This design was run with modified .lib files in place of the original ASAP7 PDK's. Gate delays, capacitances and power were changed (see the excerpt below), so these are not the results of the original ASAP7. The PDK's .lef, .gds and wire RC files are unchanged.

File: src/rtl/sort_net_pipe.sv
// Pipelined bitonic sorter for N unsigned W-bit keys per vector.
// Each network layer is followed by one register stage, so a vector accepted in cycle c is
// presented on the output in cycle c+S. The whole pipeline advances together and stalls
// together. Every key carries its original input index, so that ties resolve deterministically.
//
// Ports:
//   clk, rst_n          rising-edge clock, asynchronous active-low reset
//   in_valid/in_ready   input handshake; in_ready = !out_valid || out_ready
//   in_data             N keys, element i at [i*W +: W]
//   in_desc             0 = ascending, 1 = descending, sampled with the vector
//   out_valid/out_ready output handshake; outputs are held while stalled
//   out_data            sorted keys, element 0 first in sort order
//   out_idx             original input position of each output key, element i at [i*IW +: IW]
//   out_desc            mode the output vector was sorted with
//   occupancy           number of valid vectors in the pipeline, 0..S
module sort_net_pipe #(
   parameter int unsigned N = 8,
   parameter int unsigned W = 4
) (
   input  logic                                             clk,
   input  logic                                             rst_n,
   input  logic                                             in_valid,
   output logic                                             in_ready,
   input  logic [N*W-1:0]                                   in_data,
   input  logic                                             in_desc,
   output logic                                             out_valid,
   input  logic                                             out_ready,
   output logic [N*W-1:0]                                   out_data,
   output logic [N*$clog2(N)-1:0]                           out_idx,
   output logic                                             out_desc,
   output logic [$clog2($clog2(N)*($clog2(N)+1)/2+1)-1:0]   occupancy
);

   localparam int unsigned IW = $clog2(N);
   localparam int unsigned L  = IW;
   localparam int unsigned S  = L * (L + 1) / 2;
   localparam int unsigned OW = $clog2(S + 1);

   logic [W-1:0]  key_q [S][N];
   logic [IW-1:0] idx_q [S][N];
   logic [S-1:0]  desc_q;
   logic [S-1:0]  vld_q;
   logic [OW-1:0] occ_q;

   logic [W-1:0]  key_d [S][N];
   logic [IW-1:0] idx_d [S][N];
   logic [S-1:0]  desc_d;

   logic [W-1:0]  in_key [N];
   logic [IW-1:0] in_tag [N];

   logic adv;
   logic accept;
   logic emit;

   assign adv      = !vld_q[S-1] || out_ready;
   assign in_ready = adv;
   assign accept   = in_valid && adv;
   assign emit     = vld_q[S-1] && out_ready;

   for (genvar i = 0; i < N; i++) begin : g_in
      assign in_key[i] = in_data[i*W +: W];
      assign in_tag[i] = IW'(i);
   end

   // Layer St = p*(p-1)/2 + q merges blocks of size K = 2^p with partner distance J.
   // The first layer works on the incoming vector, so stage 0 already holds its result.
   for (genvar p = 1; p <= L; p++) begin : g_blk
      for (genvar q = 0; q < p; q++) begin : g_lyr
         localparam int unsigned St = p * (p - 1) / 2 + q;
         localparam int unsigned K  = 1 << p;
         localparam int unsigned J  = 1 << (p - 1 - q);

         logic [W-1:0]  src_key [N];
         logic [IW-1:0] src_idx [N];
         logic          src_desc;

         if (St == 0) begin : g_src_in
            assign src_key  = in_key;
            assign src_idx  = in_tag;
            assign src_desc = in_desc;
         end else begin : g_src_reg
            assign src_key  = key_q[St-1];
            assign src_idx  = idx_q[St-1];
            assign src_desc = desc_q[St-1];
         end

         assign desc_d[St] = src_desc;

         for (genvar i = 0; i < N; i++) begin : g_el
            if ((i & J) == 0) begin : g_cmp
               localparam int unsigned P  = i + J;
               localparam bit          Up = ((i & K) == 0);

               // Inverting the key in descending mode turns the sort into an ascending sort
               // on {~key, idx}: keys descend while equal keys keep rising index order.
               logic [W+IW-1:0] cx;
               logic [W+IW-1:0] cy;
               logic            swap;

               assign cx   = {src_key[i] ^ {W{src_desc}}, src_idx[i]};
               assign cy   = {src_key[P] ^ {W{src_desc}}, src_idx[P]};
               assign swap = Up ? (cx > cy) : (cx < cy);

               assign key_d[St][i] = swap ? src_key[P] : src_key[i];
               assign key_d[St][P] = swap ? src_key[i] : src_key[P];
               assign idx_d[St][i] = swap ? src_idx[P] : src_idx[i];
               assign idx_d[St][P] = swap ? src_idx[i] : src_idx[P];
            end
         end
      end
   end

   always_ff @(posedge clk or negedge rst_n) begin
      if (!rst_n) begin
         vld_q  <= '0;
         desc_q <= '0;
         occ_q  <= '0;
         for (int s = 0; s < S; s++) begin
            for (int i = 0; i < N; i++) begin
               key_q[s][i] <= '0;
               idx_q[s][i] <= '0;
            end
         end
      end else begin
         if (adv) begin
            vld_q[0] <= accept;
            for (int s = 1; s < S; s++) begin
               vld_q[s] <= vld_q[s-1];
            end
            key_q  <= key_d;
            idx_q  <= idx_d;
            desc_q <= desc_d;
         end
         if (accept && !emit) begin
            occ_q <= occ_q + OW'(1);
         end else if (emit && !accept) begin
            occ_q <= occ_q - OW'(1);
         end
      end
   end

   for (genvar i = 0; i < N; i++) begin : g_out
      assign out_data[i*W +: W]   = key_q[S-1][i];
      assign out_idx[i*IW +: IW]  = idx_q[S-1][i];
   end

   assign out_valid = vld_q[S-1];
   assign out_desc  = desc_q[S-1];
   assign occupancy = occ_q;

endmodule

File: config.mk
export PLATFORM = asap7
export DESIGN_NAME = sort_net_pipe
export DESIGN_NICKNAME = d
export VERILOG_FILES = /design/src/rtl/sort_net_pipe.sv
export SDC_FILE = /design/constraint.sdc
export NUM_CORES = 1
export LEC_CHECK = 0
export ABC_AREA = 1
export BC_NLDM_LIB_FILES = /design/modified/asap7sc7p5t_AO_RVT_FF_nldm_211120.lib /design/modified/asap7sc7p5t_INVBUF_RVT_FF_nldm_220122.lib /design/modified/asap7sc7p5t_OA_RVT_FF_nldm_211120.lib /design/modified/asap7sc7p5t_SIMPLE_RVT_FF_nldm_211120.lib /design/modified/asap7sc7p5t_SEQ_RVT_FF_nldm_220123.lib
export BUFFER_PORTS_ARGS = -buffer_cell BUFx2_ASAP7_75t_R
export CAP_MARGIN = 20
export CORE_MARGIN = 1.5
export CORE_UTILIZATION = 37
export CORNER = BC
export DETAILED_ROUTE_END_ITERATION = 10
export PLACE_DENSITY = 0.55
export SLEW_MARGIN = 20
export SYNTH_ARGS = -nofsm -noshare
export SYNTH_HDL_FRONTEND = slang
export SYNTH_SLANG_ARGS = --single-unit
File: constraint.sdc
# times in ps, capacitances in fF
create_clock -name clk -period 280 [get_ports clk]
set_input_delay 14 -clock clk [delete_from_list [all_inputs] [get_ports clk]]
set_output_delay 14 -clock clk [all_outputs]
set_load 5 [all_outputs]
File: asap7_excerpts/config.mk
# Excerpt of asap7/config.mk
# The design's config.mk overrides what is set with ?=.
export DONT_USE_CELLS          = *x1p*_ASAP7* *xp*_ASAP7*
export DONT_USE_CELLS          += SDF* ICG*
export MIN_ROUTING_LAYER       ?= M2
export MIN_CLK_ROUTING_LAYER   ?= M4
export MAX_ROUTING_LAYER       ?= M7
File: asap7_excerpts/tech.lef
# Excerpt of asap7/lef/asap7_tech_1x_201209.lef
LAYER M1
  TYPE ROUTING ;
  DIRECTION VERTICAL ;
  PITCH 0.036 ;
  WIDTH 0.018 ;
END M1
LAYER M2
  TYPE ROUTING ;
  DIRECTION HORIZONTAL ;
  WIDTH 0.018 ;
  PITCH 0.045 0.036 ;
END M2
LAYER M3
  TYPE ROUTING ;
  DIRECTION VERTICAL ;
  PITCH 0.036 ;
  WIDTH 0.018 ;
END M3
LAYER M4
  TYPE ROUTING ;
  DIRECTION HORIZONTAL ;
  PITCH 0.048 ;
  WIDTH 0.024 ;
END M4
LAYER M5
  TYPE ROUTING ;
  DIRECTION VERTICAL ;
  PITCH 0.048 ;
  WIDTH 0.024 ;
END M5
LAYER M6
  TYPE ROUTING ;
  DIRECTION HORIZONTAL ;
  PITCH 0.064 ;
  WIDTH 0.032 ;
END M6
LAYER M7
  TYPE ROUTING ;
  DIRECTION VERTICAL ;
  PITCH 0.064 ;
  WIDTH 0.032 ;
  TYPE ROUTING ;
  DIRECTION VERTICAL ;
END M7
# Excerpt of asap7/lef/asap7sc7p5t_28_R_1x_220121a.lef
SITE asap7sc7p5t
  CLASS CORE ;
  SIZE 0.054 BY 0.270 ;
END asap7sc7p5t
File: asap7_excerpts/setRC.tcl
# Excerpt of asap7/setRC.tcl
# Resistance in kohm and capacitance in fF, per um of wire. Final timing uses extracted values instead.
set_layer_rc -layer M2 -resistance 4.62311E-02 -capacitance 1.84542E-01
set_layer_rc -layer M3 -resistance 3.63251E-02 -capacitance 1.53955E-01
set_layer_rc -layer M4 -resistance 2.03083E-02 -capacitance 1.89434E-01
set_layer_rc -layer M5 -resistance 1.93005E-02 -capacitance 1.71593E-01
set_layer_rc -layer M6 -resistance 1.18619E-02 -capacitance 1.76146E-01
set_layer_rc -layer M7 -resistance 1.25311E-02 -capacitance 1.47030E-01
set_wire_rc -signal -resistance 3.23151E-02 -capacitance 1.73323E-01
set_wire_rc -clock -resistance 5.13971E-02 -capacitance 1.44549E-01
File: asap7_excerpts/modified/cells.lib
/* modified .lib (not the original values) */
/* An excerpt, not the whole library; the values are the modified ones that the flow read. Cells:
   for some kinds of gate, the type with the most instances after synthesis of run 1. Some cells of
   the worst setup path after layout of run 1 are included. Delay tables are given for some arcs of
   that path, cut to the rows and columns near its slews and loads. The other tables are samples,
   cut to their first index points. Units and nominal conditions, the same in each file, are given
   once. Everything else is left out. */
/* /design/modified/asap7sc7p5t_AO_RVT_FF_nldm_211120.lib (modified) */
library (asap7sc7p5t_AO_RVT_FF_nldm_211120) {
  delay_model : table_lookup;
  capacitive_load_unit (1,ff);
  leakage_power_unit : "1pW";
  time_unit : "1ps";
  voltage_unit : "1V";
  nom_voltage : 0.77;
  lu_table_template (delay_template_7x7_x1) {
    variable_1 : input_net_transition;
    variable_2 : total_output_net_capacitance;
  }
  power_lut_template (power_template_7x7_x1) {
    variable_1 : input_transition_time;
    variable_2 : total_output_net_capacitance;
  }
  cell (AOI21x1_ASAP7_75t_R) {
    area : 0.11664;
    leakage_power () {
      value : 105.03;
    }
    pin (Y) {
      direction : output;
      function : "(!A1 * !B) + (!A2 * !B)";
      timing () {
        related_pin : "A1";
        timing_sense : negative_unate;
        timing_type : combinational;
        cell_rise (delay_template_7x7_x1) {
          index_1 ("5, 10");
          index_2 ("0.36, 0.72, 1.44");
          values ( \
            "4.29706, 5.04315, 6.4647", \
            "4.97401, 5.80343, 7.24961" \
          );
        }
      }
      internal_power () {
        related_pin : "B";
        when : "(!A1 * !A2)";
        rise_power (power_template_7x7_x1) {
          index_1 ("5, 10");
          index_2 ("0.36, 0.72");
          values ( \
            "0.477456, 0.484486", \
            "0.469421, 0.473321" \
          );
        }
      }
    }
    pin (A1) {
      direction : input;
      capacitance : 0.967036;
    }
    pin (A2) {
      direction : input;
      capacitance : 0.850021;
    }
    pin (B) {
      direction : input;
      capacitance : 0.968464;
    }
  }
}
/* /design/modified/asap7sc7p5t_INVBUF_RVT_FF_nldm_220122.lib (modified) */
library (asap7sc7p5t_INVBUF_RVT_FF_nldm_211120) {
  lu_table_template (delay_template_7x7_x1) {
    variable_1 : input_net_transition;
    variable_2 : total_output_net_capacitance;
  }
  cell (BUFx2_ASAP7_75t_R) {
    area : 0.0729;
    leakage_power () {
      value : 164.39;
    }
    pin (Y) {
      direction : output;
      function : "A";
      timing () {
        related_pin : "A";
        timing_sense : positive_unate;
        timing_type : combinational;
        cell_rise (delay_template_7x7_x1) {
          index_1 ("10, 20, 40, 80");
          index_2 ("2.88, 5.76, 11.52");
          values ( \
            "14.8469, 18.4991, 25.4042", \
            "17.2662, 20.9091, 27.8133", \
            "20.6338, 24.2887, 31.2588", \
            "25.0103, 28.7507, 35.6692" \
          );
        }
      }
    }
    pin (A) {
      direction : input;
      capacitance : 0.386618;
    }
  }
  cell (BUFx3_ASAP7_75t_R) {
    area : 0.08748;
    pin (Y) {
      direction : output;
      function : "A";
      timing () {
        related_pin : "A";
        timing_sense : positive_unate;
        timing_type : combinational;
        cell_rise (delay_template_7x7_x1) {
          index_1 ("80, 160");
          index_2 ("5.76, 11.52");
          values ( \
            "25.6933, 30.4787", \
            "31.2002, 35.9744" \
          );
        }
      }
    }
    pin (A) {
      direction : input;
      capacitance : 0.464654;
    }
  }
  cell (INVx1_ASAP7_75t_R) {
    area : 0.04374;
    leakage_power () {
      value : 58.0568;
    }
    pin (Y) {
      direction : output;
      function : "!A";
    }
    pin (A) {
      direction : input;
      capacitance : 0.683716;
    }
  }
  cell (INVx3_ASAP7_75t_R) {
    area : 0.0729;
    pin (Y) {
      direction : output;
      function : "!A";
      timing () {
        related_pin : "A";
        timing_sense : negative_unate;
        timing_type : combinational;
        cell_rise (delay_template_7x7_x1) {
          index_1 ("40, 80");
          index_2 ("23.04, 46.08");
          values ( \
            "35.0714, 54.8676", \
            "46.8184, 68.7944" \
          );
        }
      }
    }
    pin (A) {
      direction : input;
      capacitance : 1.95945;
    }
  }
}
/* /design/modified/asap7sc7p5t_OA_RVT_FF_nldm_211120.lib (modified) */
library (asap7sc7p5t_OA_RVT_FF_nldm_211120) {
  lu_table_template (delay_template_7x7_x1) {
    variable_1 : input_net_transition;
    variable_2 : total_output_net_capacitance;
  }
  cell (OAI21x1_ASAP7_75t_R) {
    area : 0.11664;
    leakage_power () {
      value : 110.805;
    }
    pin (Y) {
      direction : output;
      function : "(!A1 * !A2) + (!B)";
      timing () {
        related_pin : "A1";
        timing_sense : negative_unate;
        timing_type : combinational;
        cell_rise (delay_template_7x7_x1) {
          index_1 ("5, 10, 20");
          index_2 ("0.72, 1.44, 2.88");
          values ( \
            "6.86169, 8.58604, 11.9223", \
            "8.21657, 9.91386, 13.2603", \
            "10.4777, 12.5771, 16.1618" \
          );
        }
      }
    }
    pin (A1) {
      direction : input;
      capacitance : 0.892231;
    }
    pin (A2) {
      direction : input;
      capacitance : 0.776822;
    }
    pin (B) {
      direction : input;
      capacitance : 0.992801;
    }
  }
}
/* /design/modified/asap7sc7p5t_SIMPLE_RVT_FF_nldm_211120.lib (modified) */
library (asap7sc7p5t_SIMPLE_RVT_FF_nldm_250407) {
  lu_table_template (delay_template_7x7) {
    variable_1 : input_net_transition;
    variable_2 : total_output_net_capacitance;
  }
  power_lut_template (power_template_7x7) {
    variable_1 : input_transition_time;
    variable_2 : total_output_net_capacitance;
  }
  cell (AND2x2_ASAP7_75t_R) {
    area : 0.08748;
    cell_leakage_power : 114.237;
    leakage_power () {
      value : 114.237;
    }
    pin (Y) {
      direction : output;
      function : "(A * B)";
      timing () {
        related_pin : "A";
        timing_sense : positive_unate;
        timing_type : combinational;
        cell_rise (delay_template_7x7) {
          index_1 ("5, 10");
          index_2 ("1.44, 2.88");
          values ( \
            "13.1938, 15.453", \
            "14.0745, 16.3315" \
          );
        }
      }
    }
    pin (A) {
      direction : input;
      capacitance : 0.475043;
    }
    pin (B) {
      direction : input;
      capacitance : 0.484689;
    }
  }
  cell (FAx1_ASAP7_75t_R) {
    area : 0.20412;
    cell_leakage_power : 295.223;
    leakage_power () {
      value : 295.223;
    }
    pin (CON) {
      direction : output;
      function : "(!A * !B) + (!A * !CI) + (!B * !CI)";
      timing () {
        related_pin : "A";
        timing_sense : negative_unate;
        timing_type : combinational;
        cell_rise (delay_template_7x7) {
          index_1 ("5, 10, 20");
          index_2 ("0.72, 1.44, 2.88");
          values ( \
            "15.5912, 19.7869, 28.086", \
            "17.0944, 21.3042, 29.628", \
            "19.8444, 24.0539, 32.3987" \
          );
        }
      }
    }
    pin (SN) {
      direction : output;
      function : "(A * B * !CI) + (A * !B * CI) + (!A * B * CI) + (!A * !B * !CI)";
    }
    pin (A) {
      direction : input;
      capacitance : 1.98198;
    }
    pin (B) {
      direction : input;
      capacitance : 2.17472;
    }
    pin (CI) {
      direction : input;
      capacitance : 1.60175;
    }
  }
  cell (NAND2x1_ASAP7_75t_R) {
    area : 0.08748;
    cell_leakage_power : 128.52;
    leakage_power () {
      value : 128.52;
    }
    pin (Y) {
      direction : output;
      function : "(!A) + (!B)";
      timing () {
        related_pin : "A";
        timing_sense : negative_unate;
        timing_type : combinational;
        cell_rise (delay_template_7x7) {
          index_1 ("5, 10, 20");
          index_2 ("0.72, 1.44, 2.88");
          values ( \
            "6.7468, 8.48876, 11.8749", \
            "8.17276, 9.92513, 13.3343", \
            "10.696, 12.7811, 16.3247" \
          );
        }
      }
    }
    pin (A) {
      direction : input;
      capacitance : 0.992662;
    }
    pin (B) {
      direction : input;
      capacitance : 0.994106;
    }
  }
  cell (NOR2x1_ASAP7_75t_R) {
    area : 0.08748;
    cell_leakage_power : 65.1395;
    leakage_power () {
      value : 65.1395;
    }
    pin (Y) {
      direction : output;
      function : "(!A * !B)";
      internal_power () {
        related_pin : "B";
        rise_power (power_template_7x7) {
          index_1 ("5, 10");
          index_2 ("0.72, 1.44, 2.88");
          values ( \
            "0.681849, 0.697607, 0.71028", \
            "0.66433, 0.677397, 0.694618" \
          );
        }
      }
    }
    pin (A) {
      direction : input;
      capacitance : 0.849763;
    }
    pin (B) {
      direction : input;
      capacitance : 0.861268;
    }
  }
  cell (NOR2x2_ASAP7_75t_R) {
    area : 0.1458;
    pin (Y) {
      direction : output;
      function : "(!A * !B)";
      timing () {
        related_pin : "A";
        timing_sense : negative_unate;
        timing_type : combinational;
        cell_fall (delay_template_7x7) {
          index_1 ("10, 20, 40");
          index_2 ("11.52, 23.04, 46.08, 92.16");
          values ( \
            "13.1546, 21.7862, 38.9667, 73.3094", \
            "15.1971, 23.8385, 41.0511, 75.3754", \
            "19.194, 27.9787, 45.181, 79.5251" \
          );
        }
      }
    }
    pin (A) {
      direction : input;
      capacitance : 1.64448;
    }
    pin (B) {
      direction : input;
      capacitance : 1.73673;
    }
  }
  cell (OR2x2_ASAP7_75t_R) {
    area : 0.08748;
    cell_leakage_power : 195.442;
    leakage_power () {
      value : 195.442;
    }
    pin (Y) {
      direction : output;
      function : "(A) + (B)";
      timing () {
        related_pin : "A";
        timing_sense : positive_unate;
        timing_type : combinational;
        cell_rise (delay_template_7x7) {
          index_1 ("5, 10, 20");
          index_2 ("1.44, 2.88");
          values ( \
            "15.7121, 18.3029", \
            "17.4288, 20.013", \
            "20.6645, 23.2485" \
          );
        }
      }
    }
    pin (A) {
      direction : input;
      capacitance : 0.396142;
    }
    pin (B) {
      direction : input;
      capacitance : 0.394709;
    }
  }
  cell (TIEHIx1_ASAP7_75t_R) {
    area : 0.04374;
    cell_leakage_power : 1.30592;
    leakage_power () {
      value : 1.30592;
    }
    pin (H) {
      direction : output;
      function : "1";
    }
  }
  cell (XNOR2x2_ASAP7_75t_R) {
    area : 0.16038;
    cell_leakage_power : 293.293;
    leakage_power () {
      value : 293.293;
    }
    pin (Y) {
      direction : output;
      function : "(A * B) + (!A * !B)";
      timing () {
        related_pin : "A";
        timing_sense : non_unate;
        timing_type : combinational;
        cell_rise (delay_template_7x7) {
          index_1 ("5, 10, 20");
          index_2 ("1.44, 2.88");
          values ( \
            "13.2706, 14.7217", \
            "14.01, 15.4646", \
            "15.3043, 16.757" \
          );
        }
      }
    }
    pin (A) {
      direction : input;
      capacitance : 0.822502;
    }
    pin (B) {
      direction : input;
      capacitance : 0.770898;
    }
  }
}
/* /design/modified/asap7sc7p5t_SEQ_RVT_FF_nldm_220123.lib (modified) */
library (asap7sc7p5t_SEQ_RVT_FF_nldm_220123) {
  lu_table_template (delay_template_7x7) {
    variable_1 : input_net_transition;
    variable_2 : total_output_net_capacitance;
  }
  power_lut_template (passive_power_template_7x1) {
    variable_1 : input_transition_time;
  }
  cell (DFFASRHQNx1_ASAP7_75t_R) {
    area : 0.37908;
    leakage_power () {
      value : 272.66;
    }
    pin (QN) {
      direction : output;
      function : "IQN";
      timing () {
        related_pin : "CLK";
        timing_sense : non_unate;
        timing_type : rising_edge;
        cell_rise (delay_template_7x7) {
          index_1 ("5, 10, 20");
          index_2 ("1.44, 2.88, 5.76");
          values ( \
            "40.4758, 46.3054, 55.9834", \
            "42.001, 47.8334, 57.5094", \
            "44.7092, 50.5411, 60.2201" \
          );
        }
      }
    }
    pin (CLK) {
      direction : input;
      capacitance : 0.422648;
      internal_power () {
        when : "(!D * !RESETN * !SETN * !QN)";
        rise_power (passive_power_template_7x1) {
          index_1 ("5, 10, 20");
          values ( \
            "0.44823, 0.441744, 0.435462" \
          );
        }
      }
    }
    pin (D) {
      direction : input;
      capacitance : 0.52368;
    }
    pin (RESETN) {
      direction : input;
      capacitance : 0.674444;
    }
    pin (SETN) {
      direction : input;
      capacitance : 0.978146;
    }
    ff (IQN,IQNN) {
      clear : "!SETN";
      clocked_on : "CLK";
      next_state : "!D";
      preset : "!RESETN";
    }
  }
}
The following results are with the modified .lib, not the original.
After elaboration in Yosys (flattened, before gate mapping)
Cells that the tools add are included.
{"block": "op_classes", "n_addsub": 2, "order_cmp": 24, "n_mux": 98, "bitwise": 48, "n_reduce_logical": 9}
{"op": "4-bit two-way mux", "count": 48}
{"op": "4-bit bitwise XOR", "count": 48}
{"op": "7-bit greater-than comparator", "count": 18}
{"op": "3-bit two-way mux", "count": 42}
{"op": "7-bit < comparator", "count": 6}
{"op": "1-bit two-way mux", "count": 8}
{"op": "1-bit logical AND", "count": 4}
{"op": "3-bit by 1-bit adder with 3-bit output (second input constant)", "count": 1}
{"op": "1-bit logical NOT", "count": 3}
{"op": "3-bit by 1-bit subtractor with 3-bit output (second input constant)", "count": 1}
{"op": "2-bit nonzero test", "count": 1}
{"op": "1-bit logical OR", "count": 1}
{"block": "word_totals", "register_bits": 351, "inputBits": 37, "out_inout_bits": 62, "wordCells": 280}

Depth between registers and ports, before layout
Gate-level depths: netlist of run 1.
{"block": "logic_depth", "ltp_word": 7, "ltp_mapped": 12, "mapped_depth_nobuf": 10}

Least setup slack after synthesis of run 1
OpenSTA, ideal clock, no wires.
{"block": "synth_path", "path_type": "register -> register", "from": "register vld_q[5]", "to": "register occ_q[2] (netlist: occupancy[2])", "setup_time_ps": 14.5, "arrival_ps": 145.5, "required_time_ps": 265.5, "path_slack_ps": 120.1, "path_stages_with_launch": 8, "n_path_buf": 0, "synth_period_minus_slack_ps": 159.9, "path_cell_list": "DFFASRHQNx1 > INVx1 > NOR2x1 > INVx1 > FAx1 > AND3x1 > AO21x1 > XOR2x2"}
{"block": "synth_between", "elab_chain_cells": 6, "word_cells_on_any_way": 10, "cone_classes": "mux (1); reduce/logical (9)"}
{"item": "start: declaration", "line_no": "42", "rtl": "logic [S-1:0] vld_q;"}
{"item": "start signal: indexed assignment", "line_no": "129", "rtl": "vld_q[s] <= vld_q[s-1];"}
{"item": "1-bit logical NOT", "line_no": "56", "rtl": "assign adv = !vld_q[S-1] || out_ready;"}
{"item": "1-bit logical OR", "line_no": "56"}
{"item": "1-bit logical AND", "line_no": "58", "rtl": "assign accept = in_valid && adv;"}
{"item": "1-bit logical NOT", "line_no": "137", "rtl": "end else if (emit && !accept) begin"}
{"item": "1-bit logical AND", "line_no": "137"}
{"item": "2-bit nonzero test (no line)"}
{"item": "end signal: assignment", "line_no": "136", "rtl": "occ_q <= occ_q + OW'(1);"}
{"item": "end signal: assignment", "line_no": "138", "rtl": "occ_q <= occ_q - OW'(1);"}
{"item": "end: declaration", "line_no": "43", "rtl": "logic [OW-1:0] occ_q;"}
Parallel ways exist; a longest one is shown, timed or not.
A chain may end at the register's enable or synchronous reset.

Worst setup path in the final report of run 1
{"block": "layout_path", "from": "register vld_q[5]", "to": "output in_ready"}
{"block": "layout_between", "elab_chain_cells": 2}
{"item": "1-bit logical NOT", "line_no": "56"}
{"item": "1-bit logical OR", "line_no": "56"}
{"item": "end: declaration", "line_no": "23", "rtl": "output logic in_ready,"}
No other way between the ends.

Cells and area after synthesis of run 1, for the excerpt's cell types
{"cell_type": "AOI21x1", "count": 531, "area_um2": 61.936}
{"cell_type": "NOR2x1", "count": 504, "area_um2": 44.090}
{"cell_type": "INVx1", "count": 342, "area_um2": 14.959}
{"cell_type": "DFFASRHQNx1", "count": 322, "area_um2": 122.064}
{"cell_type": "OAI21x1", "count": 268, "area_um2": 31.260}
{"cell_type": "BUFx2", "count": 242, "area_um2": 17.642}
{"cell_type": "NAND2x1", "count": 210, "area_um2": 18.371}
{"cell_type": "XNOR2x2", "count": 95, "area_um2": 15.236}
{"cell_type": "BUFx3", "count": 40, "area_um2": 3.499}
{"cell_type": "OR2x2", "count": 34, "area_um2": 2.974}
{"cell_type": "AND2x2", "count": 23, "area_um2": 2.012}
{"cell_type": "NOR2x2", "count": 11, "area_um2": 1.604}
{"cell_type": "FAx1", "count": 1, "area_um2": 0.204}
{"cell_type": "INVx3", "count": 1, "area_um2": 0.073}
{"cell_type": "TIEHIx1", "count": 1, "area_um2": 0.044}
{"cell_type": "other types (22)", "count": 491, "area_um2": 60.245}
{"cell_type": "total", "count": 3116, "area_um2": 396.212}

Worst setup path after layout of run 1, arc by arc
Loads are pin plus wire capacitance. Wire resistance can move a delay away from a plain table lookup.
{"block": "layout_path_start", "path_type": "register -> output", "launch_clk_at_ps": 59.5}
{"cell_type": "DFFASRHQNx1", "arc": "CLK -> QN", "edges": "rise -> rise", "input_wire_delay_ps": 0.0, "in_slew_ps": 9.7, "load_fF": 2.59, "cell_delay_ps": 46.4, "out_arrival_ps": 105.9}
{"cell_type": "NOR2x2", "arc": "A -> Y", "edges": "rise -> fall", "input_wire_delay_ps": 0.3, "in_slew_ps": 26.0, "load_fF": 25.08, "cell_delay_ps": 23.8, "out_arrival_ps": 130.1}
{"cell_type": "INVx3", "arc": "A -> Y", "edges": "fall -> rise", "input_wire_delay_ps": 4.1, "in_slew_ps": 49.7, "load_fF": 35.07, "cell_delay_ps": 42.4, "out_arrival_ps": 176.6}
{"cell_type": "BUFx3", "arc": "A -> Y", "edges": "rise -> rise", "input_wire_delay_ps": 1.8, "in_slew_ps": 84.3, "load_fF": 7.87, "cell_delay_ps": 26.9, "out_arrival_ps": 205.3}
{"cell_type": "BUFx2", "arc": "A -> Y", "edges": "rise -> rise", "input_wire_delay_ps": 2.2, "in_slew_ps": 20.4, "load_fF": 5.41, "cell_delay_ps": 20.0, "out_arrival_ps": 227.5}
{"block": "layout_path_end", "arrival_ps": 228.5, "required_time_ps": 266.0, "path_slack_ps": 37.5}

The following results are with the modified .lib, not the original.
==> metrics.txt, run 1 <==
status=complete, no violations; vias in the first global route=23,140; Port-buffer cells=98; prevailing post-synth register cell=DFFASRHQNx1; DRT antenna net count=0; Skew-Pair Late Insertion Delay=62 ps; via count=24,846; Clock Skew=5.51 ps; Yosys reg bits=322; DRT iter0 DRCs=496; # setup viols final=0; CP Max Fanout=35; Avg Inst Size Synth=0.127 um^2; largest net degree at the start of global routing=69; HP Class=input port to register; FF-to-FF path depth=9; aggregate routed wire length=7840 um; drt pass-1 iters=5; Nets=3,503; CP peak stage delay=46 ps; Crit Path Class=register to output port; core area=0.00106 mm^2; Slew Viols, Final=0; period utilisation layout=86.6%; clock sink total=322; min Tclk post-route=243 ps; sequential share of the synthesized area=30.8%; Overflow after GRT=0; crit-path cells=NOR2x2 > INVx3 > BUFx3 > BUFx2; Synth top area share=30.8%; WP data required=266 ps; gpl congestion=0.550; Final TNS setup=0 ps; Synth area leaders=DFFASRHQNx1 (31%), AOI21x1 (16%), NOR2x1 (11%); Async SR Flop Fraction=100%; CTS Buffer Depth=3; Die W=35.7 um; Final Hold Fails=0; drt via density=6.56; count leader, synth=AOI21x1; Yosys cell types=37; cells after synthesis=3,116; die footprint=0.00128 mm^2; M3 WL=4050 um; # rows=120; R2R Setup Slk=57 ps; hold endpoint=g_blk[2].g_lyr[0].src_key[8]; Tot GR Track Use=7.48%; Slew headroom=32.7%; max_cap viols=0; Area Growth Syn to Fin=7.74%; synth cell count leaders=AOI21x1 (531), NOR2x1 (504), INVx1 (342); Root Driver=BUFx8; first-pass GRT wire length=12,600 um; ANT cells=0; HP Start=in_data[16]; M4 WL=289 um; startpoint types=register; Layout Cells excl Fill=3,785; initial core utilization=37.4%; DR DRC count=0; CTS resizes=0; Die Span Y=35.7 um; RR Endpoint=g_blk[2].g_lyr[0].src_key[25]; htree depth=1; CP Capture Type=output port; cell taking the most area after synthesis=DFFASRHQNx1; RSZ-0062 raised after global routing=false; Crit path arrival time=229 ps; Hold Path Cell Cnt=7; Least-Margin Pin Slew=215 ps; DR WL/cell=2.07 um; cell count after placement=3,557; WL M2=3400 um; Cell Area, Synth=396 um^2; I/O pins=99; Clock transition at path regs=10 ps; FF-to-FF Start=vld_q[5]; CTS Buf Count=25; Yosys warnings=1; Critical Path Slowest Stage Cell=DFFASRHQNx1; placed wire-length estimate=5870 um; FMAX=4120 MHz; CTS tree=done; share of cells above drive strength 1=22.5%
==> metal layers <==
metal  vias to the layer above  global-route usage [%]  share of wire, %
M3                         563                    16.1                52
M5                           0                   0.732               1.3
M4                          67                   0.894               3.7
M1                        9984                       -                 -
M6                           0                       0                 0
M7                           -                       0                 0
M2                       14232                    18.4                43
==> cell families (layout without fill, tap and decap cells) <==
kind of cell | after synthesis | count (layout) | synth area share, %
flops | 322 | 322 | 30.8
compound gates | 944 | 944 | 27.6
xor+xnor | 209 | 209 | 8.53
buf+inv | 790 | 837 | 12.7
fa+ha+maj | 1 | 1 | 0.0515
simple gates | 849 | 849 | 20.3
other cells | 1 | 322 | 0.0110
==> cells in the final DEF, fill, tap and decap left out, drive strengths merged <==
| cell type | netlist | final |
|---|---|---|
| AND2 | 24 | 24 |
| XOR2 | 107 | 107 |
| OAI22 | 5 | 5 |
| OR2 | 34 | 34 |
| TIEHI | 1 | 322 |
| OAI21 | 268 | 268 |
| AOI211 | 4 | 4 |
| XNOR2 | 102 | 102 |
| AO22 | 7 | 7 |
| AOI22 | 35 | 35 |
| DFFASRHQN | 322 | 322 |
| AOI21 | 531 | 531 |
| FA | 1 | 1 |
| AO21 | 71 | 71 |
| OA21 | 19 | 19 |
| AND3 | 2 | 2 |
| AO32 | 4 | 4 |
| NOR2 | 515 | 515 |
| NAND3 | 9 | 9 |
| INV | 458 | 470 |
| NOR3 | 54 | 54 |
| NAND2 | 211 | 211 |
| BUF | 332 | 367 |
==> per-stage QoR <==
step	hold WS, ps	setup slack, ps	util, %	area, um^2
2_1_floorplan	-2.90	120	-	410
5_1_grt	3.14	21.7	40.3	427
6_report	7.19	37.5	40.3	427
4_1_cts	0.497	28.7	40.3	427
3_5_place_dp	25.9	76.9	38.1	403
3_3_place_gp	25.5	78.7	38.1	403
==> timing repair <==
| item | CTS | global route |
|---|---|---|
| hold buffers | 182 | 0 |
| endpoints found under the hold margin | 122 | 0 |
| setup buffers | 0 | 0 |
==> flip-flops by register name, indices dropped and copies added, names as in the netlist <==
signal and count:
g_blk.g_lyr.g_el.g_cmp.cy 46, out_data 32, desc_q 6, g_blk.g_lyr.src_key 160
occupancy 3, out_idx 24, g_blk.g_lyr.g_el.g_cmp.cx 45, vld_q 6
==> critical path: cells and delay by family, from the launching register on <==
kind	cells	cell delay, ps
buffers and inverters	3	89
flip-flops	1	46
AND/OR/NAND/NOR	1	24
==> how the worst max path moves through the flow <==
stage	depth (start not counted)	startpoint	to
final	4	vld_q[5]	in_ready
after global routing	4	vld_q[5]	in_ready
after CTS	4	vld_q[5]	in_ready
after detailed placement	6	vld_q[5]	out_data[17]
after global placement	6	vld_q[5]	out_data[16]
after floorplan	7	vld_q[5]	occupancy[2]
==> area by class of cell <==
cell class | count | area (um^2)
fill | 5443 | 632
multi-input combinational | 2003 | 224
sequential | 322 | 122
timing repair buffer | 333 | 26.0
inverter | 458 | 21.8
tie | 322 | 14.1
clock buffer | 34 | 9.51
tap | 301 | 8.78
clock inverter | 12 | 0.802
Power of run 1 is not shown: default switching activity piles up to over one toggle a cycle in this logic, so the estimate is an artifact.
==> run 2, diff against run 1 <==
--- a/config.mk
+++ b/config.mk
@@ -19,2 +19,3 @@
 export SYNTH_HDL_FRONTEND = slang
 export SYNTH_SLANG_ARGS = --single-unit
+export TNS_END_PERCENT = 5
==> constraint.sdc (replaced) <==
# times in ps, capacitances in fF
create_clock -name clk -period 280 [get_ports clk]
set_input_delay 56 -clock clk [delete_from_list [all_inputs] [get_ports clk]]
set_output_delay 56 -clock clk [all_outputs]
set_load 5 [all_outputs]
The following results are with the modified .lib, not the original.
==> run 2 against run 1 <==
  * Flip-flop and latch count stayed put
  * Via count is 2.9% lower
  * Clock-buffer cell count is 2 higher
  * Critical path depth is 1 lower
  * First-iteration DRC count is 6.3% lower
  * Highest routed layer unchanged
==> metrics.txt, run 2 (synthesized netlist as in run 1, its figures left out) <==
status=complete, no violations; DRT iter0 DRCs=465 (-6.3%); Overflow after GRT=0 (unchanged); Buf/Inv on CP=2 (-1); kind of cell adding the most delay to the critical path=buffers and inverters; Die W=35.7 um (unchanged); WL M2=3390 um (-0.29%); drt via density=6.69 (+1.9%); via count=24,127 (-2.9%); DR WL/cell=2.14 um (+3.5%); first-pass GRT wire length=12,400 um (-1.8%); Hold Path Cell Cnt=3 (-4); WP data required=224 ps (-42 ps); Area Growth Syn to Fin=4.79%; commonest non-fill, non-tap cell in the layout=AOI21x1; ANT cells=0 (unchanged); share of cells above drive strength 1=18.3% (-4.2 points); clock sink total=322 (unchanged); postcts setup bufs=0 (unchanged); CP Capture Type=output port; min Tclk post-route=259 ps (+16.7 ps); Clock Skew=5.89 ps (+0.377 ps); CTS Buf Count=26 (+4.0%); period utilisation layout=92.6% (+6.0 points); Critical Path Slowest Stage Cell=DFFASRHQNx1; RSZ-0062 raised after global routing=false; FMAX=3860 MHz (-6.4%); initial core utilization=37.4% (unchanged); top layer in use=M5; aggregate routed wire length=7730 um (-1.4%); Skew-Pair Late Insertion Delay=61 ps (about the same); DRT antenna net count=0 (unchanged); max FFs per register=160 (unchanged); Die Span Y=35.7 um (unchanged); vias in the first global route=22,249 (-3.9%); Crit Path Class=register to output port; gpl congestion=0.555 (+0.82%); crit-path cells=NOR2x2 > INVx3 > BUFx2; Nets=3,323 (-5.1%); Crit path arrival time=203 ps (-25 ps); M3 WL=3970 um (-1.9%); Port-buffer cells=98 (unchanged); Tot GR Track Use=7.37% (-0.11 points); largest net degree at the start of global routing=62 (-10%); Final Hold Fails=0 (unchanged); core area=0.00106 mm^2 (unchanged); die footprint=0.00128 mm^2 (unchanged); CTS Buffer Depth=3 (unchanged); # setup viols final=0 (unchanged); # rows=120 (unchanged); Slew headroom=59.2% (+26 points); most frequent cells in the layout=AOI21x1 (531), NOR2x1 (503), INVx1 (341); M4 WL=272 um (-5.9%); drt pass-1 iters=4 (-1); startpoint types=register; FF-to-FF path depth=7 (-2); CP Max Fanout=27 (-23%); max_cap viols=0 (unchanged); htree depth=1 (unchanged); instance count on the critical path=3 (-1); CP peak stage delay=47 ps (about the same); placed wire-length estimate=5890 um (+0.19%); Least-Margin Pin Slew=131 ps (-84.7 ps); Root Driver=BUFx8; HP Class=input port to register; I/O pins=99 (unchanged); CTS tree=done; Slew Viols, Final=0 (unchanged); Clock transition at path regs=12 ps (+2 ps); DR DRC count=0 (unchanged); Final TNS setup=0 ps (unchanged)
==> run 2: cell count changes in the layout (fill, tap and decap cells not counted) <==
cell / previous run / this run
BUFx2: 279 / 99
BUFx16f: 26 / 32
INVx2: 121 / 117
INVx3: 4 / 7
BUFx4: 2 / 0
BUFx6f: 18 / 16
BUFx3: 38 / 37
INVx5: 1 / 2
==> run 2: layout make-up <==
class                   instances  area (um^2)
repair buffers                152         12.8
tie cells                     322         14.1
multi-input cells            2003          224
well taps                     301         8.78
fillers                      5414          643
flip-flops and latches        322          122
inverters                     458         21.8
clock buffers                  36         10.9
clock inverters                12        0.889
==> run 2: worst min-delay path: stages <==
cell and delay, ps:
BUFx2 13, AOI21x1 6, NAND2x1 4
==> run 2: layer usage <==
| layer | vias up | global-route usage, % |
|---|---|---|
| M1 | 9620 | - |
| M2 | 13900 | 18.4 |
| M3 | 536 | 15.6 |
| M4 | 71 | 0.998 |
| M5 | 0 | 0.668 |
| M6 | 0 | 0 |
| M7 | - | 0 |
==> run 2: final timing paths <==
check	endpoint	slack, ps	start
max	in_ready	21	vld_q[5]
min	g_blk[2].g_lyr[0].src_key[12]	5	in_data[16]
max reg2reg	out_data[16]	64	vld_q[5]
min reg2reg	vld_q[3]	29	vld_q[2]
max in group asynchronous	g_blk[2].g_lyr[1].g_el[4].g_cmp.cx[1]	191	rst_n
min in group asynchronous	out_idx[12]	11	rst_n
==> run 2: repair_timing <==
| action | 4_1_cts | 5_1_grt |
|---|---|---|
| setup endpoints to repair | 0 | 0 |
| endpoints found under the hold margin | 9 | 0 |
| hold buffers | 2 | 0 |
| gates resized for setup | 0 | 0 |
==> run 2: through the flow <==
stage	cell area (um^2)	hold slack [ps]	instances	setup WS (ps)	util, %
after floorplan	410	32.7	3437	90.9	-
after global placement	403	34.2	3556	56.5	38.1
after detailed placement	403	33.7	3556	52.3	38.1
after CTS	415	0.0772	3606	13.4	39.2
after global routing	415	1.18	3606	8.01	39.2
final	415	4.79	3606	20.8	39.2
Power of run 2 is left out for the same reason.
==> run 3, diff against run 2 <==
SKIP_CTS_REPAIR_TIMING = 1   (was unset)
clock period = 330 ps   (was 280 ps; I/O delays follow)
The following results are with the modified .lib, not the original.
==> run 3 against run 2 <==
  * Register-to-register slack improved by 25 ps
  * First-iteration DRC count up 0.43%
  * Global-route usage fell by 0.20 points
  * Critical path depth did not move
  * Non-clock buffer count is 22 lower
  * Critical path type unchanged
  * Critical endpoint unchanged
  * Highest routed layer unchanged
==> metrics.txt, run 3 (synthesized netlist as in run 1, its figures left out) <==
Tot GR Track Use=7.17% (-0.20 points); CP Max Fanout=29 (+7.4%); R2R Setup Slk=90 ps (+25 ps); CTS Buf Count=27 (+3.8%); # rows=120 (unchanged); M4 WL=271 um (-0.37%); Final TNS setup=0 ps (unchanged); FMAX=3800 MHz; WL M2=3310 um (-2.3%); Crit Path Class=register to output port; DR DRC count=0 (unchanged); die footprint=0.00128 mm^2 (unchanged); drt via density=6.70 (+0.13%); DRT antenna net count=0 (unchanged); CP Capture Type=output port; max_cap viols=0 (unchanged); Skew-Pair Late Insertion Delay=61 ps (about the same); DR WL/cell=2.10 um (-2.2%); Overflow after GRT=0 (unchanged); RSZ-0062 raised after global routing=false; Clock transition at path regs=9 ps (-2 ps); Die Span Y=35.7 um (unchanged); CTS tree=done; Port-buffer cells=98 (unchanged); drt pass-1 iters=3 (-1); Crit path arrival time=197 ps (-6 ps); via count=24,017 (-0.46%); core area=0.00106 mm^2 (unchanged); initial core utilization=37.4% (unchanged); status=complete, no violations; top layer in use=M5; startpoint types=register; largest net degree at the start of global routing=86 (+39%); HP Class=input port to asynchronous set/reset pin; Final Hold Fails=0 (unchanged); Slew headroom=21.4% (-38 points); CTS Buffer Depth=3 (unchanged); FF-to-FF Start=vld_q[5]; Nets=3,302 (-0.63%); aggregate routed wire length=7520 um (-2.8%); Die W=35.7 um (unchanged); share of cells above drive strength 1=17.8% (-0.52 points); RR Endpoint=g_blk[3].g_lyr[2].g_el[4].g_cmp.cy[1]; DRT iter0 DRCs=467 (+0.43%); vias in the first global route=22,312 (+0.28%); FILL cells=5,466 (+0.96%); Least-Margin Pin Slew=251 ps (+121 ps); CP peak stage delay=45 ps (-2 ps); most frequent cells in the layout=AOI21x1 (531), NOR2x1 (503), INVx1 (341); crit-path cells=NOR2x2 > INVx3 > BUFx2; Clock Skew=5.81 ps (-0.0735 ps); min Tclk post-route=263 ps; # setup viols final=0 (unchanged); M3 WL=3830 um (-3.5%); Critical Path Slowest Stage Cell=DFFASRHQNx1; final instance area=413 um^2 (-0.59%); gpl congestion=0.551 (-0.69%); Slew Viols, Final=0 (unchanged); max FFs per register=160 (unchanged); ANT cells=0 (unchanged); FF-to-FF path depth=4 (-3); setup slack after placement=87.6 ps (+35.2 ps); Root Driver=BUFx8; first-pass GRT wire length=12,100 um (-2.1%); WP data required=264 ps (+40 ps); clock sink total=322 (unchanged); final worst slack=66.5 ps (+45.8 ps); I/O pins=99 (unchanged); placed wire-length estimate=5690 um (-3.3%); placed cell area=401 um^2 (-0.45%); commonest non-fill, non-tap cell in the layout=AOI21x1; Area Growth Syn to Fin=4.18%; htree depth=1 (unchanged); period utilisation layout=79.8%; hold slack=6.16 ps (+1.37 ps)
[run 3: changes by cell type in the layout (fill, tap and decap cells not counted)]
cell / delta
CKINVDCx6p67: +1
INVx3: -3
BUFx4: +4
BUFx6f: +1
BUFx2: -2
INVx2: +3
INVx5: -2
BUFx16f: -4
BUFx3: -19
[run 3: final cells by class]
cell class | instances | area, um^2 | area share, %
sequential | 322 | 122 | 29.6
clock buffer | 38 | 10.4 | 2.51
inverter | 458 | 21.8 | 5.29
clock inverter | 11 | 0.991 | 0.240
timing repair buffer | 130 | 10.8 | 2.62
tap | 301 | 8.78 | 2.13
multi-input combinational | 2003 | 224 | 54.2
tie | 322 | 14.1 | 3.41
[run 3: per-stage QoR]
stage / util [%] / instances
finish: 39.0 / 3585
global route: 39.0 / 3585
CTS: 39.0 / 3585
detailed placement: 37.9 / 3536
global placement: 37.9 / 3536
floorplan: - / 3437
[run 3: critical path: cells and delay by family, from the launching register on]
kind | cells | cell delay, ps
flip-flops | 1 | 45
buffers and inverters | 2 | 64
AND/OR/NAND/NOR | 1 | 21
[run 3: per-layer routing]
metal | track usage (%) | vias to the layer above
M1 | - | 9580
M2 | 17.8 | 13837
M3 | 15.1 | 532
M4 | 1.03 | 68
M5 | 0.702 | 0
M6 | 0 | 0
M7 | 0 | -
[run 3: how the worst max path moves through the flow]
stage	startpoint	depth (start not counted)	endpoint	slack, ps
6_report	vld_q[5]	3	in_ready	67
5_1_grt	vld_q[5]	3	in_ready	48
4_1_cts	vld_q[5]	3	in_ready	53
3_5_place_dp	out_ready	8	g_blk[3].g_lyr[0].src_key[24]	88
3_3_place_gp	out_ready	7	g_blk[2].g_lyr[1].src_key[1]	90
2_1_floorplan	out_ready	5	in_ready	121
Power of run 3 is left out for the same reason.
